The PDK used here is IHP SG13G2 with a modified .lib file: the timing, capacitance and power values were changed, while the .lef, .gds and wire RC files are unchanged. All results below are for the modified .lib, and differ from what the original PDK gives.

### config.mk
export PLATFORM = ihp-sg13g2
export DESIGN_NAME = ysyx_25030093_lsu
export DESIGN_NICKNAME = d
export VERILOG_FILES = /design/src/rtl/ysyx_25030093_lsu.sv
export SDC_FILE = /design/constraint.sdc
export NUM_CORES = 1
export LEC_CHECK = 0
export BUFFER_PORTS_ARGS = -buffer_cell sg13g2_buf_4
export CAP_MARGIN = 20
export CORE_ASPECT_RATIO = 1.25
export CORE_UTILIZATION = 56
export CTS_BUF_LIST = sg13g2_buf_16
export DETAILED_ROUTE_END_ITERATION = 10
export LIB_FILES = /design/modified/sg13g2_stdcell_typ_1p20V_25C.lib
export PLACE_DENSITY_LB_ADDON = 0.05
export SYNTH_ARGS = -nofsm -noshare
export SYNTH_HDL_FRONTEND = slang
export SYNTH_SLANG_ARGS = --single-unit
### constraint.sdc
create_clock -name clk -period 2.7 [get_ports clk]
set_input_delay 0.54 -clock clk [delete_from_list [all_inputs] [get_ports clk]]
set_output_delay 0.54 -clock clk [all_outputs]
set_load 0.01 [all_outputs]
### src/rtl/ysyx_25030093_lsu.sv
// Load/store stage: one data-memory transaction per instruction,
// with byte-lane steering for stores and extraction/extension for loads.
module ysyx_25030093_lsu #(
   parameter int ADDR_W = 32,
   parameter int DATA_W = 32
) (
   input  logic              clk,
   input  logic              rst,
   input  logic              in_valid,
   output logic              in_ready,
   input  logic [3:0]        lsu_op,
   input  logic [ADDR_W-1:0] alu_result,
   input  logic [DATA_W-1:0] rs2_data,
   output logic              out_valid,
   input  logic              out_ready,
   output logic [DATA_W-1:0] rd_data,
   output logic              misalign,
   output logic              mem_req_valid,
   input  logic              mem_req_ready,
   output logic              mem_wen,
   output logic [ADDR_W-1:0] mem_addr,
   output logic [DATA_W-1:0] mem_wdata,
   output logic [3:0]        mem_wmask,
   input  logic              mem_rvalid,
   input  logic [DATA_W-1:0] mem_rdata,
   input  logic              mem_bvalid
);

   localparam logic [3:0] OP_LB  = 4'b0001;
   localparam logic [3:0] OP_LH  = 4'b0010;
   localparam logic [3:0] OP_LW  = 4'b0011;
   localparam logic [3:0] OP_LBU = 4'b0100;
   localparam logic [3:0] OP_LHU = 4'b0101;
   localparam logic [3:0] OP_SB  = 4'b1000;
   localparam logic [3:0] OP_SH  = 4'b1001;
   localparam logic [3:0] OP_SW  = 4'b1010;

   typedef enum logic [1:0] {IDLE, REQ, RESP, DONE} state_t;

   state_t            state;
   state_t            state_nx;
   logic [3:0]        op_q;
   logic [1:0]        off_q;
   logic              is_load;
   logic              is_store;
   logic              is_none;
   logic              is_mis;
   logic [DATA_W-1:0] wdata_nx;
   logic [3:0]        wmask_nx;
   logic [7:0]        ld_b;
   logic [15:0]       ld_h;
   logic [DATA_W-1:0] load_val;

   always_comb begin
      is_load  = 1'b0;
      is_store = 1'b0;
      is_mis   = 1'b0;
      wdata_nx = '0;
      wmask_nx = 4'b0000;
      unique case (lsu_op)
         OP_LB, OP_LBU: is_load = 1'b1;
         OP_LH, OP_LHU: begin
            is_load = 1'b1;
            is_mis  = alu_result[0];
         end
         OP_LW: begin
            is_load = 1'b1;
            is_mis  = |alu_result[1:0];
         end
         OP_SB: begin
            is_store = 1'b1;
            wdata_nx = {4{rs2_data[7:0]}};
            wmask_nx = 4'b0001 << alu_result[1:0];
         end
         OP_SH: begin
            is_store = 1'b1;
            is_mis   = alu_result[0];
            wdata_nx = {2{rs2_data[15:0]}};
            wmask_nx = alu_result[1] ? 4'b1100 : 4'b0011;
         end
         OP_SW: begin
            is_store = 1'b1;
            is_mis   = |alu_result[1:0];
            wdata_nx = rs2_data;
            wmask_nx = 4'b1111;
         end
         default: ;
      endcase
      is_none = !(is_load || is_store);
   end

   always_comb begin
      ld_b     = mem_rdata[{off_q, 3'b000} +: 8];
      ld_h     = mem_rdata[{off_q[1], 4'b0000} +: 16];
      load_val = '0;
      unique case (op_q)
         OP_LB:   load_val = {{24{ld_b[7]}}, ld_b};
         OP_LH:   load_val = {{16{ld_h[15]}}, ld_h};
         OP_LW:   load_val = mem_rdata;
         OP_LBU:  load_val = {24'b0, ld_b};
         OP_LHU:  load_val = {16'b0, ld_h};
         default: load_val = '0;
      endcase
   end

   always_ff @(posedge clk) begin
      if (rst) state <= IDLE;
      else     state <= state_nx;
   end

   always_comb begin
      state_nx      = state;
      in_ready      = 1'b0;
      out_valid     = 1'b0;
      mem_req_valid = 1'b0;
      unique case (state)
         IDLE: begin
            in_ready = 1'b1;
            if (in_valid) state_nx = (is_none || is_mis) ? DONE : REQ;
         end
         REQ: begin
            mem_req_valid = 1'b1;
            if (mem_req_ready) state_nx = RESP;
         end
         RESP: begin
            // mem_wen doubles as the latched "this is a store" flag
            if (mem_wen ? mem_bvalid : mem_rvalid) state_nx = DONE;
         end
         DONE: begin
            out_valid = 1'b1;
            if (out_ready) state_nx = IDLE;
         end
         default: state_nx = IDLE;
      endcase
   end

   always_ff @(posedge clk) begin
      if (rst) begin
         op_q      <= 4'b0000;
         off_q     <= 2'b00;
         rd_data   <= '0;
         misalign  <= 1'b0;
         mem_wen   <= 1'b0;
         mem_addr  <= '0;
         mem_wdata <= '0;
         mem_wmask <= 4'b0000;
      end else begin
         unique case (state)
            IDLE: begin
               if (in_valid) begin
                  op_q      <= lsu_op;
                  off_q     <= alu_result[1:0];
                  misalign  <= is_mis;
                  rd_data   <= is_none ? alu_result : '0;
                  mem_wen   <= is_store;
                  mem_addr  <= {alu_result[ADDR_W-1:2], 2'b00};
                  mem_wdata <= wdata_nx;
                  mem_wmask <= wmask_nx;
               end
            end
            RESP: begin
               if (!mem_wen && mem_rvalid) rd_data <= load_val;
            end
            default: ;
         endcase
      end
   end

endmodule

### ihp-sg13g2_excerpts/config.mk
# Excerpt of ihp-sg13g2/config.mk
# A value set with ?= is a default, which the design's own settings replace.
export DONT_USE_CELLS += \
sg13g2_lgcp_1 \
sg13g2_sighold \
sg13g2_slgcp_1 \
sg13g2_dfrbp_2
export IO_PLACER_V ?= Metal2
export IO_PLACER_H ?= Metal3
export CORE_MARGIN ?= 17.5
export PLACE_DENSITY ?= 0.65
export MIN_ROUTING_LAYER    ?= Metal2
export MAX_ROUTING_LAYER    ?= Metal5
### ihp-sg13g2_excerpts/tech.lef
# Excerpt of ihp-sg13g2/lef/sg13g2_tech.lef
LAYER Metal2
  TYPE ROUTING ;
  DIRECTION VERTICAL ;
  PITCH 0.48 ;
  WIDTH 0.20 ;
END Metal2
LAYER Metal3
  TYPE ROUTING ;
  DIRECTION HORIZONTAL ;
  PITCH 0.42 ;
  WIDTH 0.20 ;
END Metal3
LAYER Metal4
  TYPE ROUTING ;
  DIRECTION VERTICAL ;
  PITCH 0.48 ;
  WIDTH 0.20 ;
END Metal4
LAYER Metal5
  TYPE ROUTING ;
  DIRECTION HORIZONTAL ;
  PITCH 0.42 ;
  WIDTH 0.20 ;
END Metal5
# Excerpt of ihp-sg13g2/lef/sg13g2_stdcell.lef
SITE CoreSite
  CLASS CORE ;
  SIZE 0.48 BY 3.78 ;
END CoreSite
### ihp-sg13g2_excerpts/setRC.tcl
# Excerpt of ihp-sg13g2/setRC.tcl
# kohm/um and pF/um, for estimates until the routed wires are extracted.
set_layer_rc -layer Metal2 -resistance 2.53519E-03 -capacitance 1.69121E-04
set_layer_rc -layer Metal3 -resistance 1.54329E-03 -capacitance 1.82832E-04
set_layer_rc -layer Metal4 -resistance 6.31424E-04 -capacitance 1.66454E-04
set_layer_rc -layer Metal5 -resistance 6.84051E-04 -capacitance 8.57431E-05
set_wire_rc -signal -resistance 2.07259E-03 -capacitance 1.73072E-04
set_wire_rc -clock -resistance 2.48603E-03 -capacitance 1.44812E-04
### ihp-sg13g2_excerpts/modified/cells.lib
/* Modified .lib (not the original IHP SG13G2 values) */
/* An excerpt, not the whole library; the values are the modified ones that the flow read. Cells:
   for some kinds of gate, the type with the most instances after synthesis (run 1). It also covers
   part of the worst setup path after layout (run 1). Some of that path's arcs have their delay
   table, with only the index points near the path's slews and loads. Where several tables fit an
   arc's edges, the slowest sets its delay; tables that set no delay on this path are left out. The
   other tables are samples, cut to their first index points. Everything else is left out. */
/* /design/modified/sg13g2_stdcell_typ_1p20V_25C.lib (modified) */
library (sg13g2_stdcell_typ_1p20V_25C) {
  delay_model : table_lookup;
  capacitive_load_unit (1,pf);
  leakage_power_unit : "1pW";
  time_unit : "1ns";
  voltage_unit : "1V";
  input_threshold_pct_fall : 50;
  input_threshold_pct_rise : 50;
  nom_voltage : 1.2;
  output_threshold_pct_fall : 50;
  output_threshold_pct_rise : 50;
  slew_lower_threshold_pct_fall : 20;
  slew_lower_threshold_pct_rise : 20;
  slew_upper_threshold_pct_fall : 80;
  slew_upper_threshold_pct_rise : 80;
  power_lut_template (POWER_7x7ds1) {
    variable_1 : input_transition_time;
    variable_2 : total_output_net_capacitance;
  }
  lu_table_template (TIMING_DELAY_7x7ds1) {
    variable_1 : input_net_transition;
    variable_2 : total_output_net_capacitance;
  }
  power_lut_template (passive_POWER_7x1ds1) {
    variable_1 : input_transition_time;
  }
  cell (sg13g2_a21oi_1) {
    area : 9.072;
    cell_leakage_power : 140.807;
    pin (Y) {
      direction : "output";
      function : "!((A1*A2)+B1)";
      internal_power () {
        related_pin : "B1";
        rise_power (POWER_7x7ds1) {
          index_1 ("0.0186, 0.0966, 0.174");
          index_2 ("0.001, 0.0234");
          values ( \
            "0.00112444, 0.00134879", \
            "0.00109463, 0.00122401", \
            "0.00117185, 0.00118562" \
          );
        }
      }
    }
    pin (A1) {
      direction : "input";
      capacitance : 0.00385782;
    }
    pin (A2) {
      direction : "input";
      capacitance : 0.00390335;
    }
    pin (B1) {
      direction : "input";
      capacitance : 0.00368421;
    }
  }
  cell (sg13g2_a22oi_1) {
    area : 10.8486;
    pin (Y) {
      direction : "output";
      function : "!((A1*A2)+(B1*B2))";
      timing () {
        related_pin : "B1";
        timing_sense : negative_unate;
        timing_type : combinational;
        when : "(A1 * !A2)";
        cell_fall (TIMING_DELAY_7x7ds1) {
          index_1 ("0.174, 0.3294, 0.6408");
          index_2 ("0.001, 0.0234");
          values ( \
            "0.0710596, 0.177193", \
            "0.0897186, 0.222732", \
            "0.113681, 0.293629" \
          );
        }
      }
    }
    pin (A1) {
      direction : "input";
      capacitance : 0.00397262;
    }
    pin (A2) {
      direction : "input";
      capacitance : 0.00396248;
    }
    pin (B1) {
      direction : "input";
      capacitance : 0.00388847;
    }
    pin (B2) {
      direction : "input";
      capacitance : 0.0038597;
    }
  }
  cell (sg13g2_and2_1) {
    area : 9.072;
    cell_leakage_power : 235.313;
    pin (X) {
      direction : "output";
      function : "(A*B)";
      timing () {
        related_pin : "A";
        timing_sense : positive_unate;
        timing_type : combinational;
        cell_rise (TIMING_DELAY_7x7ds1) {
          index_1 ("0.0186, 0.0966, 0.174");
          index_2 ("0.001, 0.0234");
          values ( \
            "0.0503861, 0.102662", \
            "0.0748503, 0.127866", \
            "0.0909044, 0.144548" \
          );
        }
      }
    }
    pin (A) {
      direction : "input";
      capacitance : 0.00282224;
    }
    pin (B) {
      direction : "input";
      capacitance : 0.00281509;
    }
  }
  cell (sg13g2_buf_1) {
    area : 7.2576;
    cell_leakage_power : 131.277;
    pin (X) {
      direction : "output";
      function : "A";
    }
    pin (A) {
      direction : "input";
      capacitance : 0.00208232;
    }
  }
  cell (sg13g2_buf_2) {
    area : 9.072;
    pin (X) {
      direction : "output";
      function : "A";
      timing () {
        related_pin : "A";
        timing_sense : positive_unate;
        timing_type : combinational;
        cell_rise (TIMING_DELAY_7x7ds1) {
          index_1 ("0.174, 0.3294, 0.6408");
          index_2 ("0.001, 0.0468");
          values ( \
            "0.117733, 0.190429", \
            "0.152792, 0.229717", \
            "0.200937, 0.287749" \
          );
        }
      }
    }
    pin (A) {
      direction : "input";
      capacitance : 0.00240972;
    }
  }
  cell (sg13g2_dfrbpq_1) {
    area : 48.9888;
    cell_leakage_power : 581.988;
    pin (Q) {
      direction : "output";
      function : "IQ";
      timing () {
        related_pin : "CLK";
        timing_sense : non_unate;
        timing_type : rising_edge;
        cell_rise (TIMING_DELAY_7x7ds1) {
          index_1 ("0.0186, 0.0966, 0.174");
          index_2 ("0.001, 0.0234");
          values ( \
            "0.159438, 0.225987", \
            "0.197761, 0.264896", \
            "0.223943, 0.290955" \
          );
        }
      }
    }
    pin (CLK) {
      direction : "input";
      capacitance : 0.00335131;
      internal_power () {
        rise_power (passive_POWER_7x1ds1) {
          index_1 ("0.0186, 0.0966");
          values ( \
            "0.0055234, 0.00533025" \
          );
        }
      }
    }
    pin (D) {
      direction : "input";
      capacitance : 0.00171774;
    }
    pin (RESET_B) {
      direction : "input";
      capacitance : 0.00615486;
    }
    ff (IQ,IQN) {
      clear : "RESET_B'";
      clocked_on : "CLK";
      next_state : "D";
    }
  }
  cell (sg13g2_inv_1) {
    area : 5.4432;
    cell_leakage_power : 67.4134;
    pin (Y) {
      direction : "output";
      function : "!(A)";
      timing () {
        related_pin : "A";
        timing_sense : negative_unate;
        timing_type : combinational;
        cell_fall (TIMING_DELAY_7x7ds1) {
          index_1 ("0.0966, 0.174");
          index_2 ("0.001, 0.0234");
          values ( \
            "0.0388905, 0.115493", \
            "0.0493987, 0.148857" \
          );
        }
      }
    }
    pin (A) {
      direction : "input";
      capacitance : 0.00355564;
    }
  }
  cell (sg13g2_mux2_1) {
    area : 18.144;
    cell_leakage_power : 256.193;
    pin (X) {
      direction : "output";
      function : "(!S*A0)+(S*A1)";
      timing () {
        related_pin : "A0";
        timing_sense : positive_unate;
        timing_type : combinational;
        cell_rise (TIMING_DELAY_7x7ds1) {
          index_1 ("0.0186, 0.0966");
          index_2 ("0.001, 0.0234");
          values ( \
            "0.0902045, 0.170837", \
            "0.130753, 0.211765" \
          );
        }
      }
    }
    pin (A0) {
      direction : "input";
      capacitance : 0.0035313;
    }
    pin (A1) {
      direction : "input";
      capacitance : 0.00366345;
    }
    pin (S) {
      direction : "input";
      capacitance : 0.00641389;
    }
  }
  cell (sg13g2_nand2_1) {
    area : 7.2576;
    cell_leakage_power : 86.1203;
    pin (Y) {
      direction : "output";
      function : "!(A*B)";
      timing () {
        related_pin : "A";
        timing_sense : negative_unate;
        timing_type : combinational;
        cell_rise (TIMING_DELAY_7x7ds1) {
          index_1 ("0.0186, 0.0966, 0.174");
          index_2 ("0.001, 0.0234, 0.039");
          values ( \
            "0.0211277, 0.0807801, 0.120989", \
            "0.0406462, 0.120447, 0.162091", \
            "0.0503867, 0.151876, 0.198494" \
          );
        }
      }
      internal_power () {
        related_pin : "B";
        rise_power (POWER_7x7ds1) {
          index_1 ("0.0186, 0.0966, 0.174");
          index_2 ("0.001, 0.0234");
          values ( \
            "0.00107416, 0.00115541", \
            "0.000990158, 0.00108045", \
            "0.00105422, 0.00104649" \
          );
        }
      }
    }
    pin (A) {
      direction : "input";
      capacitance : 0.00277049;
    }
    pin (B) {
      direction : "input";
      capacitance : 0.002859;
    }
  }
  cell (sg13g2_nor2_1) {
    area : 7.2576;
    cell_leakage_power : 148.433;
    pin (Y) {
      direction : "output";
      function : "!(A+B)";
    }
    pin (A) {
      direction : "input";
      capacitance : 0.00392248;
    }
    pin (B) {
      direction : "input";
      capacitance : 0.00376559;
    }
  }
  cell (sg13g2_nor4_2) {
    area : 21.7728;
    pin (Y) {
      direction : "output";
      function : "!(A+B+C+D)";
      timing () {
        related_pin : "C";
        timing_sense : negative_unate;
        timing_type : combinational;
        cell_rise (TIMING_DELAY_7x7ds1) {
          index_1 ("0.0186, 0.0966");
          index_2 ("0.001, 0.0468");
          values ( \
            "0.118936, 0.476458", \
            "0.149715, 0.510418" \
          );
        }
      }
    }
    pin (A) {
      direction : "input";
      capacitance : 0.00742896;
    }
    pin (B) {
      direction : "input";
      capacitance : 0.00737514;
    }
    pin (C) {
      direction : "input";
      capacitance : 0.00731696;
    }
    pin (D) {
      direction : "input";
      capacitance : 0.00713882;
    }
  }
  cell (sg13g2_o21ai_1) {
    area : 9.072;
    cell_leakage_power : 102.578;
    pin (Y) {
      direction : "output";
      function : "!((A1+A2)*B1)";
      timing () {
        related_pin : "A1";
        timing_sense : negative_unate;
        timing_type : combinational;
        cell_rise (TIMING_DELAY_7x7ds1) {
          index_1 ("0.0186, 0.0966, 0.174");
          index_2 ("0.001, 0.0234");
          values ( \
            "0.0875624, 0.292951", \
            "0.124906, 0.335402", \
            "0.149188, 0.371732" \
          );
        }
      }
    }
    pin (A1) {
      direction : "input";
      capacitance : 0.00337155;
    }
    pin (A2) {
      direction : "input";
      capacitance : 0.0033406;
    }
    pin (B1) {
      direction : "input";
      capacitance : 0.00320963;
    }
  }
  cell (sg13g2_or2_1) {
    area : 9.072;
    cell_leakage_power : 159.704;
    pin (X) {
      direction : "output";
      function : "(A+B)";
      timing () {
        related_pin : "A";
        timing_sense : positive_unate;
        timing_type : combinational;
        cell_rise (TIMING_DELAY_7x7ds1) {
          index_1 ("0.0186, 0.0966");
          index_2 ("0.001, 0.0234, 0.039");
          values ( \
            "0.045657, 0.0990962, 0.134277", \
            "0.0757596, 0.129623, 0.164846" \
          );
        }
      }
    }
    pin (A) {
      direction : "input";
      capacitance : 0.00271563;
    }
    pin (B) {
      direction : "input";
      capacitance : 0.00252683;
    }
  }
  cell (sg13g2_tiehi) {
    area : 7.2576;
    cell_leakage_power : 55.1628;
    pin (L_HI) {
      direction : "output";
      function : "1";
    }
  }
  cell (sg13g2_xnor2_1) {
    area : 14.5152;
    cell_leakage_power : 259.04;
    pin (Y) {
      direction : "output";
      function : "!(A^B)";
      timing () {
        related_pin : "A";
        timing_sense : non_unate;
        timing_type : combinational;
        cell_rise (TIMING_DELAY_7x7ds1) {
          index_1 ("0.0186, 0.0966, 0.174");
          index_2 ("0.001, 0.0234");
          values ( \
            "0.0467806, 0.160317", \
            "0.0704665, 0.187981", \
            "0.0851806, 0.211876" \
          );
        }
      }
    }
    pin (A) {
      direction : "input";
      capacitance : 0.00500339;
    }
    pin (B) {
      direction : "input";
      capacitance : 0.0045286;
    }
  }
}
# results with the modified .lib
# Cells and area after synthesis (run 1), for the excerpt's cell types
# synth_cells_by_type
cell,n,total_area_um2
nand2_1,114,827.4
dfrbpq_1,108,5290.8
a21oi_1,75,680.4
a22oi_1,56,607.5
nor2_1,45,326.6
buf_1,42,304.8
o21ai_1,40,362.9
buf_2,19,172.4
mux2_1,18,326.6
inv_1,7,38.1
and2_1,5,45.4
or2_1,2,18.1
nor4_2,1,21.8
xnor2_1,1,14.5
tiehi,1,7.3
types not in the excerpt (17),115,1433.4
total,649,10477.9

# Worst setup path after layout (run 1), arc by arc
# With extracted wires. A load is pins plus wire; the timer also models wire resistance, so a delay can differ from the table's value at that load.
# layout_launch
kind,input to register
input_arrival_ns,0.5400
# layout_arcs
cell,pins,edge_in_out,input_wire_delay_ns,input_slew_ns,fanout,load_pF,arc_delay_ns,t_out_ns
buf_4,A -> X,rise -> rise,0.0001,0.0003,2,0.0070,0.0659,0.6061
buf_1,A -> X,rise -> rise,0.0001,0.0239,8,0.0359,0.1521,0.7582
inv_1,A -> Y,rise -> fall,0.0005,0.1515,2,0.0113,0.0888,0.8476
nor4_2,C -> Y,fall -> rise,0.0000,0.0642,6,0.0306,0.3690,1.2167
buf_2,A -> X,rise -> rise,0.0004,0.3988,7,0.0351,0.2220,1.4390
buf_1,A -> X,rise -> rise,0.0009,0.0891,7,0.0334,0.1737,1.6136
buf_1,A -> X,rise -> rise,0.0004,0.1418,8,0.0437,0.2182,1.8322
a22oi_1,B1 -> Y,rise -> fall,0.0007,0.1834,1,0.0077,0.1045,1.9374
nor2_1,B -> Y,fall -> rise,0.0001,0.0758,1,0.0041,0.0933,2.0308
# layout_capture
arrival_time_ns,2.0309
t_required_ns,2.7713
setup_slack_ns,0.7404

# results with the modified .lib
==> results.json, run 1 <==
{
  "start_kind": "primary input",
  "portBuffers": 209,
  "antenna_found_initial": 0,
  "wire_per_inst_um": 28.5,
  "design_area_um2": 15000,
  "fp.dieArea_um2": 29600,
  "ir_drop_mv": 4.15,
  "cts_setup_buffers": 0,
  "synth_cell_types": 32,
  "routabilityCongestion": 0.577,
  "crit_type": "in2reg",
  "power_density_nw_per_um2": 195,
  "grt_overflow": 0,
  "p_int_uw": 2020,
  "ant_nets": 0,
  "critPathRequiredTime_ns": 2.77,
  "status": "finished with violations",
  "die_h_um": 188,
  "cp_max_fo": 8,
  "clock_latency_ns": 0.21,
  "cts-root-buf": "buf_16",
  "syn_avg_cell_area_um2": 16.1,
  "p_sw_share_pct": 30.9,
  "synthFlopType": "dfrbpq_1",
  "power.share.combinational_pct": 19.9,
  "cts_resized": 0,
  "dr_wl_metal3_mm": 11.4,
  "register_area_um2": 5290,
  "violations": "fanout limit",
  "synthCells": 649,
  "rows": 40,
  "nNetsFinal": 1093,
  "clock_path_buffers": 2,
  "seq_area_frac_synth_pct": 50.5,
  "postPlaceCellArea_um2": 14200,
  "final_layout_size_suffix_gt1_share_pct": 24.0,
  "dieWidth_um": 157,
  "grt_max_degree": 17,
  "timing.critical_path.to_type": "register",
  "drt-initial-drc-count": 526,
  "finalCriticalPeriod_ns": 1.96,
  "num_tap_cells": 0,
  "h-tree-depth": 4,
  "seq_power_share_pct": 41.4,
  "p_leak_uw": 0.369,
  "crit_arrival_ns": 2.03,
  "p_sw_uw": 906,
  "clkTransAtPathRegs_ns": 0.03,
  "diodes": 0,
  "hpwl_mm": 23.7,
  "maxCapViolations": 0,
  "wl_metal2_mm": 14.9,
  "utilization_pct": 81.4,
  "coreArea_um2": 18400,
  "via_per_inst": 5.99,
  "multi_input_area_um2": 4550,
  "synth-seq-cells": 108,
  "r2r_slack_ns": 0.94,
  "postCtsHoldBufs": 0,
  "initial_utilization_pct": 56.9,
  "setup_violations": 0,
  "drv_slew": 0,
  "vias": 5922,
  "cts_buffers": 17,
  "fin_crit_sh_pct": 72.6,
  "max_slew_margin_pct": 77.3,
  "grt_pass1_vias": 5733,
  "io_pins": 212,
  "grt_pass1_wl_mm": 41.9,
  "yosysWarnings": 1,
  "grt_use_total_pct": 12.6,
  "fillers": 746,
  "rsz0062_at_grt": "no",
  "firstDrtPassIters": 5,
  "hold_viol_final": 0,
  "routed_wirelength_mm": 28.1,
  "max_freq_mhz": 510,
  "clock-skew-final_ns": 0.00586,
  "clkPwrFrac_pct": 38.7,
  "numClockSinks": 108,
  "synth_area_um2": 10500,
  "area_growth_pct": 43.2,
  "fin_setup_tns_ns": 0,
  "cts_tree": "built",
  "drv_fanout": 1,
  "hp-class": "reg2reg",
  "drcViolationCount": 0,
  "metal4WireLength_mm": 1.79,
  "tightest_slew_ns": 0.570
}
## cell type report
type                       instances  share of cell area (%)
inverter                           7                   0.254
sequential                       108                    35.3
timing repair buffer             277                    23.5
clock inverter                     4                   0.145
clock buffer                      17                    5.14
multi-input combinational        465                    30.3
tie                              110                    5.32
## Yosys cell counts, types with 18 or more instances
cell type	count	area, um2
a22oi_1	56	608
nand3b_1	20	254
o21ai_1	40	363
a21o_1	33	419
a21oi_1	75	680
mux2_1	18	327
dfrbpq_1	108	5290
a221oi_1	19	276
nor2_1	45	327
buf_1	42	305
nand2_1	114	827
buf_2	19	172
## flip-flops by register name, summed over array words and instances, names as in the netlist
register	cells
mem_wen	1
mem_wmask	4
op_q	4
off_q	2
mem_wdata	32
rd_data	32
misalign	1
state	2
mem_addr	30
## routing by layer
layer,up-vias,part of all wire [%],track usage [%]
Metal3,276,41,17.4
Metal4,4,6.4,0.620
Metal2,2695,53,33.8
Metal1,2947,-,-
Metal5,-,0.096,0
## power by group through the flow
stage	clock (uW)	sequential, uW	combinational (uW)
3_5_place_dp	0	1220	572
3_3_place_gp	0	1220	553
6_report	1130	1210	583
4_1_cts	1150	1210	577
5_1_grt	1200	1220	638
2_1_floorplan	0	1220	287
## through the flow
step / instances / setup slack (ns) / hold WS, ns / total power (uW)
3_3_place_gp: 967 / 0.647 / 0.286 / 1770
3_5_place_dp: 967 / 0.559 / 0.289 / 1790
2_1_floorplan: 757 / 1.20 / 0.298 / 1510
6_report: 988 / 0.740 / 0.294 / 2930
5_1_grt: 988 / 0.708 / 0.311 / 3060
4_1_cts: 988 / 0.795 / 0.297 / 2940
## cell usage in the layout, fill, tap and decap left out
| cell type | count |
|---|---|
| buf_4 | 209 |
| nand2_1 | 114 |
| dfrbpq_1 | 108 |
| tiehi | 108 |
| a21oi_1 | 75 |
| buf_1 | 65 |
| a22oi_1 | 56 |
| nor2_1 | 45 |
| o21ai_1 | 40 |
| a21o_1 | 33 |
| nand3b_1 | 20 |
| a221oi_1 | 19 |
| mux2_1 | 18 |
| buf_16 | 17 |
| nand2b_1 | 12 |
| inv_1 | 11 |
| nor2b_1 | 10 |
| and2_1 | 5 |
| buf_2 | 3 |
| a21oi_2 | 2 |
| nor2_2 | 2 |
| or2_1 | 2 |
| nor4_1 | 2 |
| nor3_1 | 2 |
| nor2b_2 | 2 |
| tielo | 2 |
| nand2b_2 | 1 |
| and3_1 | 1 |
| xnor2_1 | 1 |
| or4_1 | 1 |
| nor4_2 | 1 |
| and4_1 | 1 |
## cell families (layout without fill, tap and decap cells)
logic type / Yosys count / after routing / synth area share (%)
AO/OA/AOI/OAI: 225 / 225 / 22.7
AND/OR/NAND/NOR: 221 / 221 / 17.5
flip-flops: 108 / 108 / 50.5
buffers and inverters: 74 / 305 / 5.92
multiplexers: 18 / 18 / 3.12
other: 2 / 110 / 0.139
XOR/XNOR: 1 / 1 / 0.139
## worst paths after layout
kind | depth (start not counted) | end | from
worst max-delay path | 9 | mem_wdata[18] | lsu_op[3]
worst max register to register | 7 | rd_data[21] | off_q[1]
worst min register to register | 2 | mem_addr[26] | mem_addr[26]
worst min-delay path | 2 | mem_addr[26] | mem_addr[26]
## critical path, stage by stage
cell and delay (ns):
buf_4 0.07, buf_1 0.15, inv_1 0.09, nor4_2 0.37, buf_2 0.22, buf_1 0.17
buf_1 0.22, a22oi_1 0.10, nor2_1 0.09
No activity file was read; power rests on OpenSTA's default activity.
==> run 2, diff against run 1 <==
--- a/config.mk
+++ b/config.mk
@@ -5,10 +5,11 @@
 export SDC_FILE = /design/constraint.sdc
 export NUM_CORES = 1
 export LEC_CHECK = 0
+export ABC_AREA = 1
 export BUFFER_PORTS_ARGS = -buffer_cell sg13g2_buf_4
 export CAP_MARGIN = 20
 export CORE_ASPECT_RATIO = 1.25
-export CORE_UTILIZATION = 56
+export CORE_UTILIZATION = 48
 export CTS_BUF_LIST = sg13g2_buf_16
 export DETAILED_ROUTE_END_ITERATION = 10
 export LIB_FILES = /design/modified/sg13g2_stdcell_typ_1p20V_25C.lib
==> constraint.sdc (replaced) <==
create_clock -name clk -period 1.6 [get_ports clk]
set_input_delay 0.32 -clock clk [delete_from_list [all_inputs] [get_ports clk]]
set_output_delay 0.32 -clock clk [all_outputs]
set_load 0.01 [all_outputs]
# results with the modified .lib
==> run 2 against run 1 <==
  * Die area rose by 19%
  * Final cell count rose by 19%
  * Non-clock buffer count rose by 21
  * Critical endpoint is now rd_data[28]
  * Register-to-register slack got worse by 0.71 ns
  * Highest routed layer is now Metal4
  * Core utilization fell by 11 points
  * Combinational power rose to 5.2 times the previous value
  * Via count rose by 8.3%
  * Design area rose by 6.0%
  * Largest power group is now combinational cells
  * The run still ends with fanout limit unresolved
==> results.json, run 2 <==
{
  "drcViolationCount": 0,
  "fin_crit_sh_pct": 85.4,
  "hold_depth": 2,
  "grt_pass1_vias": 6444,
  "drv_slew": 0,
  "synth_area_um2": 11200,
  "syn_avg_cell_area_um2": 13.9,
  "dieWidth_um": 171,
  "drv_fanout": 1,
  "via_per_inst": 5.48,
  "yosysWarnings": 1,
  "synth-seq-cells": 108,
  "drt-initial-drc-count": 399,
  "tightest_slew_ns": 0.246,
  "final_layout_size_suffix_gt1_share_pct": 21.9,
  "numClockSinks": 108,
  "power_density_nw_per_um2": 477,
  "grt_use_total_pct": 11.0,
  "clock_path_buffers": 2,
  "die_h_um": 206,
  "cp_max_fo": 8,
  "diodes": 0,
  "dr_wl_metal3_mm": 12.6,
  "grt_max_degree": 17,
  "power_uw": 7600,
  "h-tree-depth": 4,
  "maxCapViolations": 0,
  "yosysTopAreaCellShare_pct": 47.3,
  "yosys.cell_count.top_type": "nand2_1",
  "status": "finished with violations",
  "antenna_found_initial": 0,
  "max_slew_margin_pct": 90.2,
  "fillers": 1163,
  "violations": "fanout limit",
  "synth_common_cells": "nand2_1, a21oi_1, dfrbpq_1, o21ai_1, inv_1",
  "rsz0062_at_grt": "no",
  "postCtsHoldBufs": 0,
  "hpwl_mm": 24.2,
  "yosys.area.top_type": "dfrbpq_1",
  "nNetsFinal": 1276,
  "start_kind": "register",
  "cts_tree": "built",
  "clock_latency_ns": 0.21,
  "synthCells": 805,
  "p_leak_uw": 0.541,
  "crit_arrival_ns": 1.44,
  "fin_cells": 1171,
  "grt_overflow": 0,
  "coreArea_um2": 22600,
  "io_pins": 212,
  "synthTopCellsByArea": "dfrbpq_1, nand2_1, a21oi_1",
  "wl_metal2_mm": 14.9,
  "grt_pass1_wl_mm": 43.7,
  "clock-skew-final_ns": 0.00629,
  "max_freq_mhz": 732,
  "vias": 6413,
  "ir_drop_mv": 5.91,
  "register_area_um2": 5290,
  "initial_utilization_pct": 49.5,
  "finalCriticalPeriod_ns": 1.37,
  "setup_violations": 0,
  "timing.critical_path.to_type": "register",
  "hold_slack_ns": 0.269,
  "wire_per_inst_um": 24.6,
  "firstDrtPassIters": 4,
  "crit_type": "reg2reg",
  "dp_cells": 1150,
  "synthFlopType": "dfrbpq_1",
  "critPathRequiredTime_ns": 1.68,
  "hp-class": "in2reg",
  "synth_cell_types": 27,
  "portBuffers": 209,
  "mostFrequentLayoutCell": "buf_4",
  "num_tap_cells": 0,
  "metal4WireLength_mm": 1.32,
  "reg2regPathDepth": 10,
  "routabilityCongestion": 0.565,
  "layout_common_cells": "buf_4, nand2_1, a21oi_1",
  "fin_setup_tns_ns": 0,
  "seq_area_frac_synth_pct": 47.3,
  "cts_setup_buffers": 0,
  "hold_viol_final": 0,
  "clkTransAtPathRegs_ns": 0.03,
  "cts_buffers": 17,
  "multi_input_area_um2": 4890,
  "cts_resized": 0,
  "routed_wirelength_mm": 28.8,
  "reg.largest.list": "mem_wdata (32), rd_data (32), mem_addr (30)",
  "rows": 44,
  "ant_nets": 0,
  "area_growth_pct": 42.4,
  "cts-root-buf": "buf_16",
  "fp.dieArea_um2": 35300
}
[run 2: cell count changes after synthesis, moves of 25 or more]
cell / delta
a21o_1: -33
a21oi_1: +71
a22oi_1: -40
inv_1: +52
nand2_1: +83
nand3_1: +37
nor2_1: -25
o21ai_1: +52
[run 2: critical path: stages, from the launching register on]
cell,delay [ns]
dfrbpq_1,0.20
buf_1,0.20
nand2_1,0.09
nand2_1,0.06
nand2_1,0.05
nand2_1,0.05
nand2b_1,0.18
buf_1,0.18
nand4_1,0.06
nand2_1,0.07
a21oi_1,0.08
[run 2: final timing paths]
check / startpoint / end / slack [ns]
max: off_q[1] / rd_data[28] / 0.23
min reg2reg: mem_addr[24] / mem_addr[24] / 0.29
max reg2reg: off_q[1] / rd_data[28] / 0.23
min: rst / rd_data[1] / 0.27
[run 2: stage by stage]
| stage | worst slack [ns] | instance area (um2) | utilization [%] |
|---|---|---|---|
| 6_report | 0.234 | 15900 | 70.4 |
| 2_1_floorplan | 0.462 | 12000 | - |
| 5_1_grt | 0.102 | 15900 | 70.4 |
| 4_1_cts | 0.233 | 15900 | 70.4 |
| 3_5_place_dp | 0.211 | 15100 | 66.9 |
| 3_3_place_gp | 0.246 | 15100 | 66.9 |
[run 2: final cells by class]
type | count | area share, %
multi-input combinational | 567 | 30.7
tie | 110 | 5.02
timing repair buffer | 298 | 23.6
clock buffer | 17 | 4.85
inverter | 67 | 2.41
clock inverter | 4 | 0.137
sequential | 108 | 33.2
[run 2: where the power goes]
part | total [uW] | internal, uW | switching, uW
clock | 1920 | 1100 | 823
sequential | 2650 | 2350 | 297
combinational | 3030 | 1020 | 2000
total | 7600 | 4470 | 3120
[run 2: cell families (layout without fill, tap and decap cells)]
kind of cell	after synthesis	after routing	synth area share (%)
flip-flops	108	108	47.3
buffers and inverters	128	386	8.80
other	2	110	0.130
XOR/XNOR	1	1	0.130
AO/OA/AOI/OAI	254	254	20.9
AND/OR/NAND/NOR	308	308	22.1
multiplexers	4	4	0.649
[run 2: per-layer routing]
layer   part of all wire [%]  GRT usage [%]  vias to the layer above
Metal3                    44           16.6                      182
Metal1                     -              -                     3393
Metal4                   4.6          0.367                        0
Metal5                     0              0                        -
Metal2                    52           27.9                     2838
==> run 3, diff against run 2 <==
--- a/config.mk
+++ b/config.mk
@@ -13,7 +13,8 @@
 export CTS_BUF_LIST = sg13g2_buf_16
 export DETAILED_ROUTE_END_ITERATION = 10
 export LIB_FILES = /design/modified/sg13g2_stdcell_typ_1p20V_25C.lib
-export PLACE_DENSITY_LB_ADDON = 0.05
+export PLACE_DENSITY = 0.76
+export SKIP_LAST_GASP = 1
 export SYNTH_ARGS = -nofsm -noshare
 export SYNTH_HDL_FRONTEND = slang
 export SYNTH_SLANG_ARGS = --single-unit
==> constraint.sdc (replaced) <==
create_clock -name clk -period 1.15 [get_ports clk]
set_input_delay 0.23 -clock clk [delete_from_list [all_inputs] [get_ports clk]]
set_output_delay 0.23 -clock clk [all_outputs]
set_load 0.01 [all_outputs]
# results with the modified .lib
==> run 3 against run 2 <==
  * The flow still finishes with violations (fanout limit)
  * Die area is the same
  * Flip-flop and latch count is the same
  * Total power grew 44%
  * Clock-buffer cell count is the same
  * Register-to-register slack lost 0.17 ns
  * Worst hold slack lost 0.082 ns
  * Non-clock buffer count grew 36
  * Via count grew 2.2%
  * Design area grew 3.8%
  * Setup slack lost 0.17 ns
  * Core utilization grew 2.7 points
  * Clock skew shrank 0.0019 ns
  * Critical path type unchanged
  * Highest routed layer unchanged
==> results.json, run 3 (synthesis results as in run 2) <==
{
  "routabilityCongestion": 0.573,
  "mostFrequentLayoutCell": "buf_4",
  "ir_drop_mv": 11.3,
  "antenna_found_initial": 0,
  "vias": 6556,
  "grt_pass1_vias": 6583,
  "finalCriticalPeriod_ns": 1.08,
  "drt-initial-drc-count": 308,
  "fin_crit_sh_pct": 94.3,
  "power_density_nw_per_um2": 663,
  "r2r-end": "mem_wdata[29]",
  "grt_use_total_pct": 11.3,
  "clock_path_buffers": 2,
  "grt_pass1_wl_mm": 44.8,
  "clkTransAtPathRegs_ns": 0.03,
  "critPathLaunch": "state[1]",
  "dieWidth_um": 171,
  "fp.dieArea_um2": 35300,
  "h-tree-depth": 4,
  "reg2regPathDepth": 7,
  "initial_utilization_pct": 49.5,
  "r2r_slack_ns": 0.07,
  "hold_depth": 2,
  "routed_wirelength_mm": 29.6,
  "reg.largest.list": "mem_wdata (32), rd_data (32), mem_addr (30)",
  "final_layout_size_suffix_gt1_share_pct": 25.7,
  "crit_type": "reg2reg",
  "timing.critical_path.to_type": "register",
  "layout_common_cells": "buf_4, nand2_1, a21oi_1",
  "coreArea_um2": 22600,
  "drv_slew": 0,
  "status": "finished with violations",
  "cpPeakStageDelay_ns": 0.21,
  "cts-root-buf": "buf_16",
  "via_per_inst": 5.43,
  "hold_slack_ns": 0.187,
  "wire_per_inst_um": 24.5,
  "hp-class": "in2reg",
  "critPathRequiredTime_ns": 1.23,
  "worst_path_max_delay_cell": "dfrbpq_1",
  "diodes": 0,
  "fin_setup_tns_ns": 0,
  "clock-skew-final_ns": 0.00439,
  "crit_end": "mem_wdata[29]",
  "num_tap_cells": 0,
  "path_cells": "nor2_2 -> nand2_2 -> buf_4 -> inv_2 -> buf_2 -> o21ai_1 -> a21oi_1",
  "drcViolationCount": 0,
  "die_h_um": 206,
  "hold_viol_final": 0,
  "ant_nets": 0,
  "timing.rr.start": "state[1]",
  "firstDrtPassIters": 5,
  "grt_overflow": 0,
  "rows": 44,
  "nNetsFinal": 1312,
  "violations": "fanout limit",
  "clock_latency_ns": 0.21,
  "maxCapViolations": 0,
  "cp_max_fo": 8,
  "io_pins": 212,
  "postCtsHoldBufs": 0,
  "area_growth_pct": 47.8,
  "crit_arrival_ns": 1.16,
  "numClockSinks": 108,
  "drv_fanout": 1,
  "rsz0062_at_grt": "yes",
  "max_slew_margin_pct": 91.9,
  "portBuffers": 209,
  "tightest_slew_ns": 0.203,
  "setup_violations": 0,
  "utilization_pct": 73.1,
  "hpwl_mm": 24.9,
  "max_freq_mhz": 922,
  "start_kind": "register",
  "cts_tree": "built",
  "fin_cells": 1207,
  "dp_cells": 1186,
  "cts_buffers": 17,
  "grt_max_degree": 17,
  "p_leak_uw": 0.523
}
## run 3: routing by layer
layer / GRT usage [%] / up-vias / routed length (um)
Metal1: - / 3472 / -
Metal2: 29.0 / 2915 / 15700
Metal3: 17.2 / 169 / 12900
Metal4: 0.0632 / 0 / 1090
Metal5: 0 / - / 0
## run 3: worst min path at each step
stage,startpoint,to
floorplan,mem_addr[15],mem_addr[15]
global placement,mem_addr[15],mem_addr[15]
detailed placement,mem_addr[11],mem_addr[11]
CTS,rs2_data[16],mem_wdata[16]
global route,rs2_data[16],mem_wdata[16]
finish,rst,mem_wdata[2]
## run 3: power by group
part	switching (uW)	total, uW	internal, uW
Combinational	2890	4580	1690
Clock	1150	2670	1530
Sequential	416	3690	3280
## run 3: layout make-up
class,count,area (um2)
clock buffer,17,771
clock inverter,4,21.8
fill,1134,6080
inverter,67,386
multi-input combinational,567,4910
sequential,108,5290
tie,110,798
timing repair buffer,334,4330
## run 3: per-stage QoR
| step | area, um2 | worst slack, ns | power [uW] |
|---|---|---|---|
| finish | 16500 | 0.0650 | 10900 |
| global route | 16500 | -0.0192 | 11700 |
| CTS | 16400 | 0.0176 | 11000 |
| detailed placement | 15700 | -0.0447 | 8230 |
| global placement | 15700 | -0.0211 | 8150 |
| floorplan | 12000 | 0.0816 | 5940 |
## run 3: worst max-delay path, delay by kind of cell (launching register included)
kind | cells | cell delay [ns]
AO/OA/AOI/OAI | 2 | 0.21
flip-flops | 1 | 0.21
AND/OR/NAND/NOR | 2 | 0.17
buffers and inverters | 3 | 0.37
## run 3: timing repair
action,in CTS,in global routing
setup buffers,0,0
resized for setup,0,23
endpoints found under the setup margin,0,33
